===== config.mk =====
export PLATFORM = ihp-sg13g2
export DESIGN_NAME = magnitude_scheduler
export DESIGN_NICKNAME = d
export VERILOG_FILES = /design/src/rtl/magnitude_scheduler.sv
export SDC_FILE = /design/constraint.sdc
export NUM_CORES = 1
export LEC_CHECK = 0
export BUFFER_PORTS_ARGS = -buffer_cell sg13g2_buf_2
export CORE_MARGIN = 17
export CORE_UTILIZATION = 36
export CTS_CLUSTER_SIZE = 6
export DETAILED_ROUTE_END_ITERATION = 10
export GPL_ROUTABILITY_DRIVEN = 0
export GPL_TIMING_DRIVEN = 0
export SLEW_MARGIN = 0
export SYNTH_ARGS = -nofsm -noshare
export SYNTH_HDL_FRONTEND = slang
export SYNTH_SLANG_ARGS = --single-unit

===== constraint.sdc =====
create_clock -name clk -period 1.6 [get_ports clk]
set_input_delay 0.16 -clock clk [delete_from_list [all_inputs] [get_ports clk]]
set_output_delay 0.16 -clock clk [all_outputs]
set_load 0.03 [all_outputs]

===== src/rtl/magnitude_scheduler.sv =====
// Round-robin front end that shares one magnitude datapath between NUM_CHAN requesters.
// A tag FIFO pairs each in-order magnitude result with the channel that issued it.
module magnitude_scheduler #(
  parameter int NUM_CHAN      = 4,
  parameter int DATA_IN_BITS  = 16,
  parameter int TAG_DEPTH     = 32,
  parameter int CHAN_BITS     = $clog2(NUM_CHAN),
  parameter int DATA_OUT_BITS = DATA_IN_BITS + 1
)(
  input  logic                             clk,
  input  logic                             rst,
  input  logic [NUM_CHAN-1:0]              req_valid,
  output logic [NUM_CHAN-1:0]              req_ready,
  input  logic [NUM_CHAN*DATA_IN_BITS-1:0] req_data_1,
  input  logic [NUM_CHAN*DATA_IN_BITS-1:0] req_data_2,
  output logic                             mag_data_in_ready,
  output logic [DATA_IN_BITS-1:0]          mag_data_in_1,
  output logic [DATA_IN_BITS-1:0]          mag_data_in_2,
  input  logic                             mag_data_out_ready,
  input  logic [DATA_OUT_BITS-1:0]         mag_data_out,
  output logic                             res_valid,
  output logic [CHAN_BITS-1:0]             res_chan,
  output logic [DATA_OUT_BITS-1:0]         res_data,
  output logic [$clog2(TAG_DEPTH):0]       in_flight,
  output logic                             err_orphan
);
  localparam int PTR_W = $clog2(TAG_DEPTH);
  localparam int CNT_W = PTR_W + 1;

  logic [CHAN_BITS-1:0]     rr_q, rr_d;
  logic                     mag_vld_q;
  logic [DATA_IN_BITS-1:0]  mag_in1_q, mag_in2_q;
  logic [CHAN_BITS-1:0]     tag_mem [TAG_DEPTH];
  logic [PTR_W-1:0]         wr_q, rd_q;
  logic [CNT_W-1:0]         cnt_q, cnt_d;
  logic                     res_vld_q;
  logic [CHAN_BITS-1:0]     res_chan_q;
  logic [DATA_OUT_BITS-1:0] res_data_q;
  logic                     orphan_q;

  logic [NUM_CHAN-1:0]      grant;
  logic [CHAN_BITS-1:0]     gidx;
  logic [CHAN_BITS-1:0]     ci;
  logic                     found;
  int                       idx;
  logic                     full, push, pop;

  // Search starts at rr_q and wraps, so the first valid channel at or after rr_q wins.
  always_comb begin
    grant = '0;
    gidx  = '0;
    found = 1'b0;
    idx   = 0;
    ci    = '0;
    for (int k = 0; k < NUM_CHAN; k++) begin
      idx = int'(rr_q) + k;
      if (idx >= NUM_CHAN) idx = idx - NUM_CHAN;
      ci = CHAN_BITS'(idx);
      if (!found && req_valid[ci]) begin
        found     = 1'b1;
        grant[ci] = 1'b1;
        gidx      = ci;
      end
    end
  end

  assign full      = (cnt_q == CNT_W'(TAG_DEPTH));
  assign req_ready = (full || rst) ? '0 : grant;
  assign push      = |req_ready;
  assign pop       = mag_data_out_ready && (cnt_q != '0);
  assign rr_d      = (gidx == CHAN_BITS'(NUM_CHAN - 1)) ? '0 : gidx + CHAN_BITS'(1);

  always_comb begin
    cnt_d = cnt_q;
    case ({push, pop})
      2'b10:   cnt_d = cnt_q + CNT_W'(1);
      2'b01:   cnt_d = cnt_q - CNT_W'(1);
      default: cnt_d = cnt_q;
    endcase
  end

  // Tag storage needs no reset: occupancy and pointers define what is live.
  always_ff @(posedge clk) begin
    if (push) tag_mem[wr_q] <= gidx;
  end

  always_ff @(posedge clk) begin
    if (rst) begin
      rr_q       <= '0;
      mag_vld_q  <= 1'b0;
      mag_in1_q  <= '0;
      mag_in2_q  <= '0;
      wr_q       <= '0;
      rd_q       <= '0;
      cnt_q      <= '0;
      res_vld_q  <= 1'b0;
      res_chan_q <= '0;
      res_data_q <= '0;
      orphan_q   <= 1'b0;
    end else begin
      mag_vld_q <= push;
      if (push) begin
        rr_q      <= rr_d;
        mag_in1_q <= req_data_1[gidx*DATA_IN_BITS +: DATA_IN_BITS];
        mag_in2_q <= req_data_2[gidx*DATA_IN_BITS +: DATA_IN_BITS];
        wr_q      <= wr_q + PTR_W'(1);
      end
      res_vld_q <= pop;
      if (pop) begin
        rd_q       <= rd_q + PTR_W'(1);
        res_chan_q <= tag_mem[rd_q];
        res_data_q <= mag_data_out;
      end
      cnt_q <= cnt_d;
      if (mag_data_out_ready && cnt_q == '0) orphan_q <= 1'b1;
    end
  end

  assign mag_data_in_ready = mag_vld_q;
  assign mag_data_in_1     = mag_in1_q;
  assign mag_data_in_2     = mag_in2_q;
  assign res_valid         = res_vld_q;
  assign res_chan          = res_chan_q;
  assign res_data          = res_data_q;
  assign in_flight         = cnt_q;
  assign err_orphan        = orphan_q;
endmodule


===== ihp-sg13g2_excerpts/config.mk =====
# From ihp-sg13g2/config.mk (excerpt)
# A value set with ?= is a default, which the design's own settings replace.
export DONT_USE_CELLS += \
sg13g2_lgcp_1 \
sg13g2_sighold \
sg13g2_slgcp_1 \
sg13g2_dfrbp_2
export CORE_MARGIN ?= 17.5
export PLACE_DENSITY ?= 0.65
export MIN_ROUTING_LAYER    ?= Metal2
export MAX_ROUTING_LAYER    ?= Metal5

===== ihp-sg13g2_excerpts/tech.lef =====
# From ihp-sg13g2/lef/sg13g2_tech.lef (excerpt)
LAYER Metal1
  TYPE ROUTING ;
  DIRECTION HORIZONTAL ;
  PITCH 0.42 ;
  WIDTH 0.16 ;
END Metal1
LAYER Metal2
  TYPE ROUTING ;
  DIRECTION VERTICAL ;
  PITCH 0.48 ;
  WIDTH 0.20 ;
END Metal2
LAYER Metal3
  TYPE ROUTING ;
  DIRECTION HORIZONTAL ;
  PITCH 0.42 ;
  WIDTH 0.20 ;
END Metal3
LAYER Metal4
  TYPE ROUTING ;
  DIRECTION VERTICAL ;
  PITCH 0.48 ;
  WIDTH 0.20 ;
END Metal4
LAYER Metal5
  TYPE ROUTING ;
  DIRECTION HORIZONTAL ;
  PITCH 0.42 ;
  WIDTH 0.20 ;
END Metal5
# From ihp-sg13g2/lef/sg13g2_stdcell.lef (excerpt)
SITE CoreSite
  CLASS CORE ;
  SIZE 0.48 BY 3.78 ;
END CoreSite

===== ihp-sg13g2_excerpts/setRC.tcl =====
# From ihp-sg13g2/setRC.tcl (excerpt)
# kohm/um and pF/um, for estimates until the routed wires are extracted.
set_layer_rc -layer Metal2 -resistance 2.53519E-03 -capacitance 1.69121E-04
set_layer_rc -layer Metal3 -resistance 1.54329E-03 -capacitance 1.82832E-04
set_layer_rc -layer Metal4 -resistance 6.31424E-04 -capacitance 1.66454E-04
set_layer_rc -layer Metal5 -resistance 6.84051E-04 -capacitance 8.57431E-05
set_wire_rc -signal -resistance 2.07259E-03 -capacitance 1.73072E-04
set_wire_rc -clock -resistance 2.48603E-03 -capacitance 1.44812E-04

===== ihp-sg13g2_excerpts/cells.lib =====
/* Parts of the Liberty data used for synthesis and timing (excerpt, values as in the source).
   Cells: for some kinds of gate, the type with the most instances after synthesis of run 1. It also
   covers part of the worst setup path after layout of run 1. Some of that path's arcs have their
   delay table, in full. Other cells, attributes and tables are omitted. */
/* ihp-sg13g2/lib/sg13g2_stdcell_typ_1p20V_25C.lib */
library (sg13g2_stdcell_typ_1p20V_25C) {
  delay_model : table_lookup;
  capacitive_load_unit (1,pf);
  leakage_power_unit : "1pW";
  time_unit : "1ns";
  voltage_unit : "1V";
  input_threshold_pct_fall : 50;
  input_threshold_pct_rise : 50;
  nom_temperature : 25;
  nom_voltage : 1.2;
  output_threshold_pct_fall : 50;
  output_threshold_pct_rise : 50;
  slew_lower_threshold_pct_fall : 20;
  slew_lower_threshold_pct_rise : 20;
  slew_upper_threshold_pct_fall : 80;
  slew_upper_threshold_pct_rise : 80;
  operating_conditions (sg13g2_stdcell_typ_1p20V_25C) {
    process : 1;
    temperature : 25;
    voltage : 1.2;
  }
  lu_table_template (TIMING_DELAY_7x7ds1) {
    variable_1 : input_net_transition;
    variable_2 : total_output_net_capacitance;
  }
  cell (sg13g2_buf_8) {
    area : 23.5872;
    pin (X) {
      direction : "output";
      function : "A";
      timing () {
        related_pin : "A";
        timing_sense : positive_unate;
        timing_type : combinational;
        cell_rise (TIMING_DELAY_7x7ds1) {
          index_1 ("0.0186, 0.0966, 0.174, 0.3294, 0.6408, 1.263, 2.5074");
          index_2 ("0.001, 0.1872, 0.312, 0.5184, 0.864, 1.44, 2.4");
          values ( \
            "0.0558704, 0.128711, 0.172578, 0.244419, 0.365035, 0.565099, 0.898737", \
            "0.0936785, 0.167695, 0.211413, 0.283443, 0.403843, 0.604508, 0.938082", \
            "0.118276, 0.194256, 0.23788, 0.309986, 0.430223, 0.630608, 0.964049", \
            "0.153844, 0.234287, 0.277558, 0.348997, 0.468887, 0.668695, 1.00243", \
            "0.202884, 0.292883, 0.335451, 0.406911, 0.526009, 0.725633, 1.05896", \
            "0.269509, 0.377137, 0.419155, 0.489546, 0.608051, 0.806617, 1.13888", \
            "0.359444, 0.487487, 0.536873, 0.606497, 0.725066, 0.923544, 1.25452" \
          );
        }
      }
    }
    pin (A) {
      direction : "input";
      capacitance : 0.00856578;
    }
  }
  cell (sg13g2_dfrbpq_1) {
    area : 48.9888;
    cell_leakage_power : 510.516;
    pin (Q) {
      direction : "output";
      function : "IQ";
      timing () {
        related_pin : "CLK";
        timing_sense : non_unate;
        timing_type : rising_edge;
        cell_rise (TIMING_DELAY_7x7ds1) {
          index_1 ("0.0186, 0.0966, 0.174, 0.3294, 0.6408, 1.263, 2.5074");
          index_2 ("0.001, 0.0234, 0.039, 0.0648, 0.108, 0.18, 0.3");
          values ( \
            "0.156312, 0.221556, 0.264872, 0.336742, 0.456284, 0.655461, 0.98727", \
            "0.193883, 0.259702, 0.303134, 0.374646, 0.494267, 0.693571, 1.02603", \
            "0.219552, 0.28525, 0.328671, 0.400172, 0.519756, 0.718981, 1.05283", \
            "0.258003, 0.323679, 0.367198, 0.438686, 0.558207, 0.75734, 1.0894", \
            "0.313349, 0.378983, 0.422406, 0.494019, 0.613563, 0.812697, 1.14462", \
            "0.389671, 0.455303, 0.498808, 0.570266, 0.689911, 0.889149, 1.22102", \
            "0.492522, 0.55849, 0.601935, 0.673454, 0.793027, 0.992345, 1.32417" \
          );
        }
      }
    }
    pin (CLK) {
      direction : "input";
      capacitance : 0.00276968;
    }
    pin (D) {
      direction : "input";
      capacitance : 0.00141962;
    }
    pin (RESET_B) {
      direction : "input";
      capacitance : 0.00508666;
    }
    ff (IQ,IQN) {
      clear : "RESET_B'";
      clocked_on : "CLK";
      next_state : "D";
    }
  }
  cell (sg13g2_mux2_1) {
    area : 18.144;
    cell_leakage_power : 246.339;
    pin (X) {
      direction : "output";
      function : "(!S*A0)+(S*A1)";
    }
    pin (A0) {
      direction : "input";
      capacitance : 0.00278055;
    }
    pin (A1) {
      direction : "input";
      capacitance : 0.00288461;
    }
    pin (S) {
      direction : "input";
      capacitance : 0.00505031;
    }
  }
  cell (sg13g2_nand2_1) {
    area : 7.2576;
    cell_leakage_power : 81.2456;
    pin (Y) {
      direction : "output";
      function : "!(A*B)";
    }
    pin (A) {
      direction : "input";
      capacitance : 0.00288593;
    }
    pin (B) {
      direction : "input";
      capacitance : 0.00297812;
    }
  }
  cell (sg13g2_nor2_1) {
    area : 7.2576;
    cell_leakage_power : 82.9235;
    pin (Y) {
      direction : "output";
      function : "!(A+B)";
    }
    pin (A) {
      direction : "input";
      capacitance : 0.00304068;
    }
    pin (B) {
      direction : "input";
      capacitance : 0.00291906;
    }
  }
}

Word-level counts from Yosys, hierarchy flattened
Memory sizes are Yosys's and may differ from the RTL's. A register that Yosys moved wholly into a read port is not among the register bits.
Cells that the tools add are included.
{"block": "word_totals", "reg_bits": 70, "mem_bits_rw": 64, "inputBits": 152, "mem_count": 1}
{"name": "tag_mem", "words": 32, "word_bits": 2, "rd": 1, "rd_clocked_by_memory_dff": 1, "wr": 1, "line": "33", "rtl": "logic [CHAN_BITS-1:0] tag_mem [TAG_DEPTH];"}
{"block": "classes", "n_addsub": 12, "magnitude_cmp": 12, "eq_ne": 4, "shifts": 2, "muxes": 36, "n_bitwise": 3, "reduce_logical": 17}
{"cell": "indexed part select 64 x 7 -> 16 bit", "count": 2}
{"cell": "2-to-1 mux 4 bit", "count": 5}
{"cell": "2-to-1 mux 2 bit", "count": 9}
{"cell": "2-to-1 mux 1 bit", "count": 13}
{"cell": "less-than comparator 2 x 3 -> 1 bit (second input constant)", "count": 4}
{"cell": "OR 4 bit", "count": 3}
{"cell": "one-hot mux 6 bit (2 select lines)", "count": 1}
{"cell": "adder 5 x 1 -> 5 bit (second input constant)", "count": 2}
{"cell": "greater-or-equal comparator 3 bit (second input constant)", "count": 3}
{"cell": "logical AND 1 bit", "count": 9}
{"cell": "binary-select mux 1 bit (select 2 bit)", "count": 4}
{"cell": "demux 1 bit (select 2 bit)", "count": 4}
{"cell": "greater-or-equal comparator 2 x 1 -> 1 bit (second input constant)", "count": 4}
{"cell": "subtractor 2 x 1 -> 2 bit (second input constant)", "count": 4}
{"cell": "adder 2 x 2 -> 3 bit (second input constant)", "count": 2}
{"cell": "adder 6 x 1 -> 6 bit (second input constant)", "count": 1}
{"cell": "equality test 6 bit (second input constant)", "count": 1}
{"cell": "logical NOT 6 bit", "count": 1}
{"cell": "nonzero test 6 bit", "count": 1}
{"cell": "subtractor 6 x 1 -> 6 bit (second input constant)", "count": 1}
{"cell": "equality test 2 bit (second input constant)", "count": 2}
{"cell": "OR reduction 4 bit", "count": 1}
{"cell": "adder 2 x 1 -> 3 bit (second input constant)", "count": 1}
{"cell": "greater-or-equal comparator 2 x 3 -> 1 bit (second input constant)", "count": 1}
{"cell": "other kinds (5)", "count": 7}

Depth between registers and ports, before layout
Gate-level depths: netlist of run 1.
{"block": "logic_depth", "word_depth": 18, "ltp_mapped": 12}

Worst setup path after synthesis of run 1
No wires, ideal clock.
{"block": "synth_path", "path_type": "register -> register", "from": "register cnt_q[0] (netlist: in_flight[0])", "to": "memory tag_mem[6][1] in the netlist's numbering", "setup_time_ns": 0.122, "arrival_ns": 1.331, "required_ns": 1.478, "path_slack_ns": 0.147, "path_stages_with_launch": 12, "cell_sequence": "dfrbpq_1 > buf_4 > nor4_1 > nand2_2 > nand2b_2 > buf_8 > inv_4 > buf_8 > and3_2 > buf_8 > nand3_1 > mux2_1"}
{"block": "synth_between", "elab_chain_len": 6}
{"element": "from (decl)", "line": "35", "rtl": "logic [CNT_W-1:0] cnt_q, cnt_d;"}
{"element": "from (signal assigned)", "line": "114", "rtl": "cnt_q <= cnt_d;"}
{"element": "equality test 6 bit", "line": "67", "rtl": "assign full = (cnt_q == CNT_W'(TAG_DEPTH));"}
{"element": "logical OR 1 bit", "line": "68", "rtl": "assign req_ready = (full || rst) ? '0 : grant;"}
{"element": "2-to-1 mux 4 bit", "line": "68"}
{"element": "OR reduction 4 bit", "line": "69", "rtl": "assign push = |req_ready;"}
{"element": "2-to-1 mux 1 bit", "line": "84", "rtl": "if (push) tag_mem[wr_q] <= gidx;"}
{"element": "2-to-1 mux 1 bit (not written as such)", "line": "84"}
{"element": "to (decl)", "line": "33"}
No other way between the ends.

Use of the excerpt's cells after synthesis of run 1
{"lib_cell": "dfrbpq_1", "count": 136, "total_area_um2": 6662.5}
{"lib_cell": "mux2_1", "count": 131, "total_area_um2": 2376.9}
{"lib_cell": "nand2_1", "count": 58, "total_area_um2": 420.9}
{"lib_cell": "nor2_1", "count": 45, "total_area_um2": 326.6}
{"lib_cell": "buf_8", "count": 5, "total_area_um2": 117.9}
{"lib_cell": "other types (29)", "count": 305, "total_area_um2": 3871.8}
{"lib_cell": "all cells", "count": 680, "total_area_um2": 13776.6}

Cell delays on the worst setup path of the routed design of run 1
With extracted wires. A load is pins plus wire; the timer also models wire resistance, so a delay can differ from the table's value at that load.
{"block": "layout_launch", "path_type": "register -> register", "launch_clk_at_ns": 0.3703}
{"lib_cell": "dfrbpq_1", "arc": "CLK->Q", "edges": "rise->rise", "wire_delay_in_ns": 0.0000, "in_slew_ns": 0.0277, "load_cap_pF": 0.0037, "cell_delay_ns": 0.1686}
{"lib_cell": "buf_1", "arc": "A->X", "edges": "rise->rise", "wire_delay_in_ns": 0.0000, "in_slew_ns": 0.0269, "load_cap_pF": 0.0462, "cell_delay_ns": 0.1818}
{"lib_cell": "buf_8", "arc": "A->X", "edges": "rise->rise", "wire_delay_in_ns": 0.0005, "in_slew_ns": 0.1932, "load_cap_pF": 0.0679, "cell_delay_ns": 0.1489}
{"lib_cell": "buf_1", "arc": "A->X", "edges": "rise->rise", "wire_delay_in_ns": 0.0011, "in_slew_ns": 0.0517, "load_cap_pF": 0.0201, "cell_delay_ns": 0.1199}
{"lib_cell": "buf_2", "arc": "A->X", "edges": "rise->rise", "wire_delay_in_ns": 0.0001, "in_slew_ns": 0.0894, "load_cap_pF": 0.0453, "cell_delay_ns": 0.1582}
{"lib_cell": "nand2b_1", "arc": "B->Y", "edges": "rise->fall", "wire_delay_in_ns": 0.0012, "in_slew_ns": 0.1014, "load_cap_pF": 0.0100, "cell_delay_ns": 0.1056}
{"lib_cell": "o21ai_1", "arc": "A1->Y", "edges": "fall->rise", "wire_delay_in_ns": 0.0001, "in_slew_ns": 0.0762, "load_cap_pF": 0.0039, "cell_delay_ns": 0.1086}
{"lib_cell": "nor3_1", "arc": "C->Y", "edges": "rise->fall", "wire_delay_in_ns": 0.0000, "in_slew_ns": 0.0790, "load_cap_pF": 0.0106, "cell_delay_ns": 0.0706}
{"lib_cell": "nor4_2", "arc": "C->Y", "edges": "fall->rise", "wire_delay_in_ns": 0.0002, "in_slew_ns": 0.0515, "load_cap_pF": 0.0207, "cell_delay_ns": 0.2201}
{"lib_cell": "a21oi_1", "arc": "A2->Y", "edges": "rise->fall", "wire_delay_in_ns": 0.0007, "in_slew_ns": 0.2256, "load_cap_pF": 0.0018, "cell_delay_ns": 0.1048}
{"block": "layout_path_end", "arrival_ns": 1.7613, "required_ns": 1.8393, "path_slack_ns": 0.0780}

==> results.json, run 1 <==
{
  "status": "complete, but fails checks",
  "violations": "max-fanout violations",
  "syn_inst": 680,
  "syn_area_per_cell_um2": 20.3,
  "crit_path_end_kind": "register",
  "holdCritPathClass": "in -> reg",
  "synth.distinct_cells": 34,
  "syn_area_mm2": 0.0138,
  "antenna_cells": 0,
  "p_per_area_mw_per_mm2": 630,
  "skew_ns": 0.00781,
  "final_common_cell": "buf_2",
  "worstHoldStart": "mag_data_out_ready",
  "fin_crit_ns": 1.52,
  "most-common-layout-cells": "234 x buf_2, 136 x tiehi, 133 x dfrbpq_1",
  "period_share_pct": 95.1,
  "insertion_delay_ns": 0.37,
  "vdd_ir_drop_max_mv": 13.5,
  "num-fill-cells": 2077,
  "rsz0062_at_grt": "true",
  "cts_tree": "done",
  "fmax_mhz": 657,
  "startpoint": "rd_q[1]",
  "hold_depth": 4,
  "routed_wl_um": 33700,
  "overflow": 0,
  "grt_first_pass_wirelength_um": 50300,
  "required_ns": 1.84,
  "tapCellCount": 0,
  "layout-drive-gt1-share_pct": 30.5,
  "crit_type": "reg -> reg",
  "cts-root-buf": "buf_8",
  "grtUsageTotal_pct": 8.52,
  "ant_nets": 0,
  "crit_slowest_cell": "nor4_2",
  "vias": 6242,
  "first_pass_iters": 4,
  "grt_antenna_before_repair": 0,
  "placementRows": 51,
  "r2r-start": "rd_q[1]",
  "p_total_w": 0.0122,
  "finalMaxSlewViolations": 0,
  "worstMarginPinSlew_ns": 0.554,
  "core_mm2": 0.0376,
  "clockBufferDepth": 3,
  "cp-start-kind": "register",
  "cts_sinks": 136,
  "htreeDepth": 5,
  "dieArea_mm2": 0.0527,
  "viasPerCell": 5.41,
  "dieHeight_um": 230,
  "routedWlPerCell_um": 29.2,
  "clk_pin_slew_ns": 0.03,
  "cts_buffers": 49,
  "start_util_pct": 36.7,
  "dp.final_hpwl_um": 26900,
  "portBuffers": 210,
  "drcViolationCount": 0,
  "ys_warn_count": 1,
  "maxCapViolCount": 0,
  "slew_headroom_pct": 77.9,
  "finalSetupViolations": 0,
  "ys_ff_latch": 136,
  "arrival_ns": 1.76,
  "ios": 216,
  "path_max_fanout": 8,
  "yosysSeqAreaShare_pct": 48.4,
  "critPathMostFrequentCell": "buf_1",
  "grt_max_degree": 17,
  "dp_slack_ns": -0.848,
  "r2r_cells": 9,
  "leakage_nw": 1280,
  "hold_ws_ns": 0.0925,
  "area_growth_pct": 40.3,
  "nNetsFinal": 1300,
  "fin_setup_tns_ns": 0,
  "finalHoldViolCount": 0,
  "drt_iter0_markers": 291,
  "slowest_delay_ns": 0.22,
  "grt_pass1_vias": 6885,
  "setup_slack_ns": 0.0780,
  "crit_chain": "buf_1 -> buf_8 -> buf_1 -> buf_2 -> nand2b_1 -> o21ai_1 -> nor3_1 -> nor4_2 -> a21oi_1",
  "drv_fanout": 1,
  "die_x_um": 230
}
-- worst paths after layout --
| kind | end | slack [ns] |
|---|---|---|
| worst max-delay path | res_chan[1] | 0.08 |
| worst min-delay path | err_orphan | 0.09 |
| worst max register to register | res_chan[1] | 0.08 |
| worst min register to register | res_data[12] | 0.29 |
-- metal layers --
layer / vias to the layer above / wire, um / share of wire [%] / track usage (%)
Metal1: 3337 / - / - / -
Metal2: 2796 / 16300 / 48 / 19.4
Metal3: 107 / 16700 / 50 / 15.1
Metal4: 2 / 673 / 2.0 / 0
Metal5: - / 1 / 0.0030 / 0
-- cells in the mapped netlist --
library cell  count  share of area (%)
mux2_1          131                 17
nor4_1           11               0.87
or3_1             1              0.092
o21ai_1          20                1.3
a22oi_1           3               0.24
nand3_1          12               0.79
buf_2             9               0.59
dfrbpq_1        136                 48
buf_8             5               0.86
mux4_1           34                9.4
nand2b_1          9               0.59
buf_4            10                1.1
and3_1            2               0.18
buf_1            41                2.2
a221oi_1          3               0.32
nand2_2          12               0.95
xnor2_1           5               0.53
nor2b_1          44                2.9
nor2_1           45                2.4
and2_1            6               0.40
nand2_1          58                3.1
and3_2            5               0.46
tiehi             1              0.053
nand3b_1          2               0.18
a21oi_1          33                2.2
inv_4             1              0.079
or2_1             5               0.33
xor2_1            2               0.21
nand2b_2          1               0.11
nor3_2            1               0.12
nand4_1           3               0.24
nor4_2            2               0.32
inv_1            12               0.47
nor3_1           15               0.99
-- what timing repair did --
action,CTS,global route
setup endpoints to repair,114,91
pin swaps,5,6
setup buffers,11,4
gates resized for setup,51,30
hold buffers,17,0
endpoints found under the hold margin,17,0
gates cloned,0,0
-- layout make-up --
class,count,area (um2),share of cell area (%)
clock inverter,8,43.5,0.225
multi-input combinational,465,6450,33.4
tie,136,987,5.11
sequential,136,6670,34.5
buffer,64,680,3.52
timing repair buffer,283,2920,15.1
inverter,13,78.0,0.404
clock buffer,49,1500,7.78
-- state kept, by name, indices dropped and copies added, names as in the netlist --
name and cells:
rr_q 2, mag_data_in_1 16, res_chan 2, err_orphan 1, res_valid 1, mag_data_in_ready 1, tag_mem 64, mag_data_in_2 16
res_data 17, rd_q 5, in_flight 6, wr_q 5
-- through the flow --
step	instances	area, um2	utilization, %
5_1_grt	1154	19300	51.5
3_5_place_dp	1068	17000	45.2
4_1_cts	1153	19100	50.9
2_1_floorplan	815	14800	-
3_3_place_gp	1025	16700	44.3
6_report	1154	19300	51.5
-- report_power, final --
part / switching (W) / internal (W)
registers: 0.000141 / 0.00516
logic: 0.00135 / 0.00132
clock network: 0.00124 / 0.00297
total: 0.00273 / 0.00946
-- critical path: cells and delay by family (launching register included) --
kind	cells	cell delay, ns
simple gates	3	0.40
compound gates	2	0.21
flops	1	0.17
buf+inv	4	0.61
-- cell families (layout without fill, tap and decap cells) --
| kind of cell | after synthesis | count (layout) | share of synthesized area, % |
|---|---|---|---|
| AO/OA/AOI/OAI | 59 | 59 | 4.04 |
| multiplexers | 165 | 165 | 26.7 |
| flip-flops | 136 | 136 | 48.4 |
| buffers and inverters | 78 | 417 | 5.22 |
| other | 1 | 136 | 0.0527 |
| XOR/XNOR | 7 | 7 | 0.738 |
| AND/OR/NAND/NOR | 234 | 234 | 14.9 |
Note: power is estimated with default switching activity, not from simulation.
==> run 2, diff against run 1 <==
- ABC_AREA: not set -> 1
==> results.json, run 2 <==
{
  "layout-drive-gt1-share_pct": 32.1,
  "dieArea_mm2": 0.0533,
  "top_register": "tag_mem",
  "synth_xor_area_share_pct": 0.832,
  "yosysTopAreaCellShare_pct": 47.7,
  "crit_slowest_cell": "dfrbpq_2",
  "dr_wl_metal3_um": 18800,
  "arrival_ns": 2.35,
  "num-fill-cells": 1958,
  "synth.most_common_cell": "o21ai_1",
  "dieHeight_um": 231,
  "dp.final_hpwl_um": 30600,
  "fmax_mhz": 473,
  "finalMaxSlewViolations": 0,
  "clockBufferDepth": 3,
  "cts_buffers": 49,
  "synth_compound_area_share_pct": 19.7,
  "maxCapViolCount": 0,
  "crit_chain": "buf_2 -> xnor2_1 -> nor2_2 -> inv_2 -> nand2_2 -> buf_2 -> nor2_2 -> nand2_2 -> nand3_1 -> nand2_2 -> nand3_1 -> buf_8 -> buf_16 -> buf_1 -> buf_8 -> and3_1 -> buf_8 -> nand2_2 -> nand2_1 -> o21ai_1",
  "largest_register_ffs": 64,
  "finalHoldViolCount": 0,
  "period_share_pct": 132,
  "drt_iter0_markers": 587,
  "grt_pass1_vias": 8840,
  "crit_buf_inv": 8,
  "grt_antenna_before_repair": 0,
  "syn_area_mm2": 0.0140,
  "rsz0062_at_grt": "true",
  "cts_tree": "done",
  "viasPerCell": 5.70,
  "dpl-instance-area_mm2": 0.0173,
  "vdd_ir_drop_max_mv": 14.9,
  "ff2ff_setup_slack_ns": -0.51,
  "required_ns": 1.84,
  "ant_nets": 0,
  "synth_mux_area_share_pct": 3.12,
  "fin_setup_tns_ns": -45.75,
  "dp_slack_ns": -1.20,
  "ys_ff_latch": 136,
  "syn_area_per_cell_um2": 14.5,
  "htreeDepth": 5,
  "routed_wl_um": 41800,
  "crit_type": "reg -> reg",
  "drcViolationCount": 0,
  "synth_largest_area_cell": "dfrbpq_1",
  "synth.area.top_cells": "dfrbpq_1 48%, o21ai_1 10%, a21oi_1 6.6%",
  "drv_fanout": 1,
  "final_util_pct": 58.0,
  "skew_ns": 0.0120,
  "crit_path_end_kind": "register",
  "ys.flop_type": "dfrbpq_1",
  "start_util_pct": 36.9,
  "path_max_fanout": 8,
  "grt_first_pass_wirelength_um": 62800,
  "wl_metal4_um": 2370,
  "most-common-layout-cells": "232 x buf_2, 157 x o21ai_1, 136 x tiehi",
  "vias": 8629,
  "status": "complete, but fails checks",
  "insertion_delay_ns": 0.37,
  "clk_pin_slew_ns": 0.02,
  "slew_headroom_pct": 76.6,
  "antenna_cells": 0,
  "violations": "max-fanout violations, negative setup slack",
  "core_mm2": 0.0378,
  "worstMarginPinSlew_ns": 0.588,
  "die_x_um": 231,
  "synth_comb_area_leader": "simple AND/OR/NAND/NOR gates",
  "fin_area_mm2": 0.0219,
  "finalSetupViolations": 114,
  "nNetsFinal": 1661,
  "critPathMostFrequentCell": "nand2_2",
  "setup_slack_ns": -0.514,
  "synth_common_cells": "157 x o21ai_1, 136 x dfrbpq_1, 125 x nand2_1",
  "wl_metal2_um": 20500,
  "crit_family": "simple AND/OR/NAND/NOR gates",
  "final_common_cell": "buf_2",
  "synth-simple-area-share_pct": 20.9,
  "grt_max_degree": 17,
  "area_growth_pct": 57.1,
  "r2r_cells": 20,
  "p_per_area_mw_per_mm2": 1030,
  "tapCellCount": 0,
  "cp-start-kind": "register",
  "ys_warn_count": 1,
  "slowest_delay_ns": 0.22,
  "routedWlPerCell_um": 27.6,
  "grtUsageTotal_pct": 10.2,
  "cts_sinks": 136,
  "syn_inst": 961,
  "overflow": 0,
  "holdCritPathClass": "in -> reg",
  "p_total_w": 0.0225,
  "placementRows": 51,
  "cts-root-buf": "buf_8",
  "cp.depth": 20,
  "ios": 216,
  "portBuffers": 215,
  "fin_crit_ns": 2.11,
  "first_pass_iters": 5,
  "leakage_nw": 1200,
  "synth.distinct_cells": 31,
  "yosysSeqAreaShare_pct": 47.7,
  "hold_depth": 3
}
run 2: path summary, 6_finish.rpt:
| check | from | end |
|---|---|---|
| worst max register to register | rr_q[0] | tag_mem[14][1] |
| worst min-delay path | mag_data_out[2] | res_data[2] |
| worst min register to register | tag_mem[4][0] | tag_mem[4][0] |
| worst max-delay path | rr_q[0] | tag_mem[14][1] |
run 2: cells by family (layout without fill, tap and decap cells):
kind of cell    after synthesis  after routing
compound gates              294            294
xor+xnor                      8              8
buf+inv                     156            575
flops                       136            136
mux                          24             24
other cells                   1            136
simple gates                342            342
run 2: through the flow:
stage	instances	hold WS (ns)
2_1_floorplan	1096	0.219
3_3_place_gp	1311	0.274
3_5_place_dp	1367	0.277
4_1_cts	1503	0.000950
5_1_grt	1515	0.00217
6_report	1515	0.0153
run 2: worst reg2reg max path, stage by stage (launching register included):
cell,delay (ns)
dfrbpq_2,0.22
buf_2,0.10
xnor2_1,0.15
nor2_2,0.10
inv_2,0.04
nand2_2,0.07
buf_2,0.10
nor2_2,0.11
nand2_2,0.07
nand3_1,0.05
nand2_2,0.09
nand3_1,0.10
buf_8,0.10
buf_16,0.07
buf_1,0.09
buf_8,0.08
and3_1,0.13
buf_8,0.11
nand2_2,0.08
nand2_1,0.08
o21ai_1,0.07
run 2: cell type report:
type                            instances  area [um2]  area share (%)
Sequential cell                       136        6670            30.4
Buffer                                 57         976            4.45
Timing Repair Buffer                  368        4760            21.7
Tie cell                              136         987            4.50
Clock buffer                           49        1500            6.86
Inverter                               93         550            2.51
Clock inverter                          8        43.5           0.199
Multi-Input combinational cell        668        6450            29.4
run 2: routing by layer:
metal / GRT usage, % / up-vias / part of all wire [%]
Metal1: - / 4295 / -
Metal2: 24.2 / 3982 / 49
Metal3: 16.6 / 348 / 45
Metal4: 0.756 / 4 / 5.7
Metal5: 0 / - / 0.13
run 2: timing repair:
item,4_1_cts,5_1_grt
gates resized for setup,244,64
endpoints found under the hold margin,16,2
setup buffers,85,22
setup endpoints to repair,131,132
hold buffers,16,2
pin swaps,67,63
run 2: power by group:
group / switching, W / internal, W / total, W
sequential: 0.000270 / 0.00555 / 0.00582
combinational: 0.00575 / 0.00671 / 0.0125
clock: 0.00125 / 0.00297 / 0.00423
==> run 3, diff against run 2 <==
- PLACE_DENSITY: not set -> 0.6
==> results.json, run 3 (synthesized netlist as in run 2, its figures left out) <==
{
  "ant_nets": 0,
  "final_common_cell": "buf_2",
  "leakage_nw": 1180,
  "drcViolationCount": 0,
  "die_x_um": 231,
  "nNetsFinal": 1672,
  "routedWlPerCell_um": 26.9,
  "vdd_ir_drop_max_mv": 14.7,
  "crit_type": "reg -> reg",
  "finalMaxSlewViolations": 0,
  "dp.final_hpwl_um": 30900,
  "drv_fanout": 1,
  "top_register": "tag_mem",
  "worstMarginPinSlew_ns": 0.553,
  "cts_buffers": 49,
  "rsz0062_at_grt": "true",
  "maxCapViolCount": 0,
  "antenna_cells": 0,
  "grt_pass1_vias": 8617,
  "grt_max_degree": 17,
  "layout-drive-gt1-share_pct": 32.3,
  "path_max_fanout": 6,
  "insertion_delay_ns": 0.37,
  "tapCellCount": 0,
  "cp-start-kind": "register",
  "dpl-instance-area_mm2": 0.0173,
  "largest_register_ffs": 64,
  "ios": 216,
  "grtUsageTotal_pct": 10.0,
  "skew_ns": 0.00950,
  "required_ns": 1.85,
  "grt_first_pass_wirelength_um": 61100,
  "start_util_pct": 36.9,
  "portBuffers": 215,
  "core_mm2": 0.0378,
  "routed_wl_um": 41000,
  "status": "complete, but fails checks",
  "drt_iter0_markers": 569,
  "setup_slack_ns": -0.451,
  "finalHoldViolCount": 0,
  "violations": "max-fanout violations, negative setup slack",
  "cts_tree": "done",
  "most-common-layout-cells": "234 x buf_2, 157 x o21ai_1, 136 x tiehi",
  "holdCritPathClass": "in -> reg",
  "cts-root-buf": "buf_8",
  "ff2ff_setup_slack_ns": -0.45,
  "fin_crit_ns": 2.05,
  "dieHeight_um": 231,
  "vias": 8417,
  "slew_headroom_pct": 78.0,
  "fin_area_mm2": 0.0221,
  "viasPerCell": 5.52,
  "fmax_mhz": 488,
  "first_pass_iters": 4,
  "arrival_ns": 2.30,
  "finalSetupViolations": 114,
  "grt_antenna_before_repair": 0,
  "dieArea_mm2": 0.0533,
  "cts_sinks": 136,
  "p_per_area_mw_per_mm2": 1030,
  "final_util_pct": 58.4,
  "hold_ws_ns": 0.0195,
  "overflow": 0,
  "clockBufferDepth": 3,
  "htreeDepth": 5,
  "area_growth_pct": 58.4,
  "placementRows": 51,
  "clk_pin_slew_ns": 0.03,
  "crit_path_end_kind": "register",
  "period_share_pct": 128
}
run 3: layout make-up:
class,instances,area [um2]
Timing Repair Buffer,377,4860
Clock inverter,8,43.5
Buffer,59,1060
Inverter,93,557
Sequential cell,136,6670
Tie cell,136,987
Clock buffer,49,1500
Multi-Input combinational cell,668,6440
Fill cell,2018,15700
run 3: critical path: stages, from the launching register on:
cell      delay, ns
dfrbpq_2       0.23
inv_4          0.04
buf_8          0.07
buf_16         0.07
nand2_2        0.03
nand2_2        0.06
o21ai_1        0.14
buf_1          0.11
nor3_2         0.03
nor2_2         0.07
nand2_2        0.07
nand2_2        0.04
nand4_1        0.22
buf_4          0.17
nor2_2         0.10
a21oi_2        0.06
nand2_2        0.05
nand4_1        0.13
nand2_1        0.07
nand2_1        0.06
nand2_1        0.04
a21oi_1        0.05
run 3: metrics by stage:
step	TNS (ns)	setup slack, ns	power [W]	cells
6_report	-38.02	-0.451	0.0228	1526
4_1_cts	-29.12	-0.369	0.0216	1507
2_1_floorplan	-1.21	-0.0432	0.0101	1096
3_5_place_dp	-97.33	-1.21	0.0128	1367
3_3_place_gp	-42.47	-0.572	0.0121	1311
5_1_grt	-51.32	-0.634	0.0238	1526
run 3: power by group:
group          internal [W]  switching, W  total [W]
combinational       0.00702       0.00571     0.0127
clock               0.00297       0.00126    0.00424
sequential          0.00555      0.000256    0.00581
run 3: worst paths after layout:
kind / start / end / cells past startpoint
worst max-delay path: rr_q[0] / in_flight[5] / 21
worst min register to register: tag_mem[24][1] / tag_mem[24][1] / 2
worst max register to register: rr_q[0] / in_flight[5] / 21
worst min-delay path: mag_data_out[16] / res_data[16] / 3
run 3: repair_timing:
action / 4_1_cts / 5_1_grt
hold buffers: 15 / 0
setup buffers: 78 / 33
setup endpoints to repair: 132 / 132
gates resized for setup: 256 / 70
pin swaps: 69 / 54
hold endpoints to repair: 15 / 0
run 3: per-layer routing:
layer   routed length (um)  track usage, %
Metal4                1380               0
Metal3               19000            16.8
Metal2               20500            24.0
Metal5                  36               0
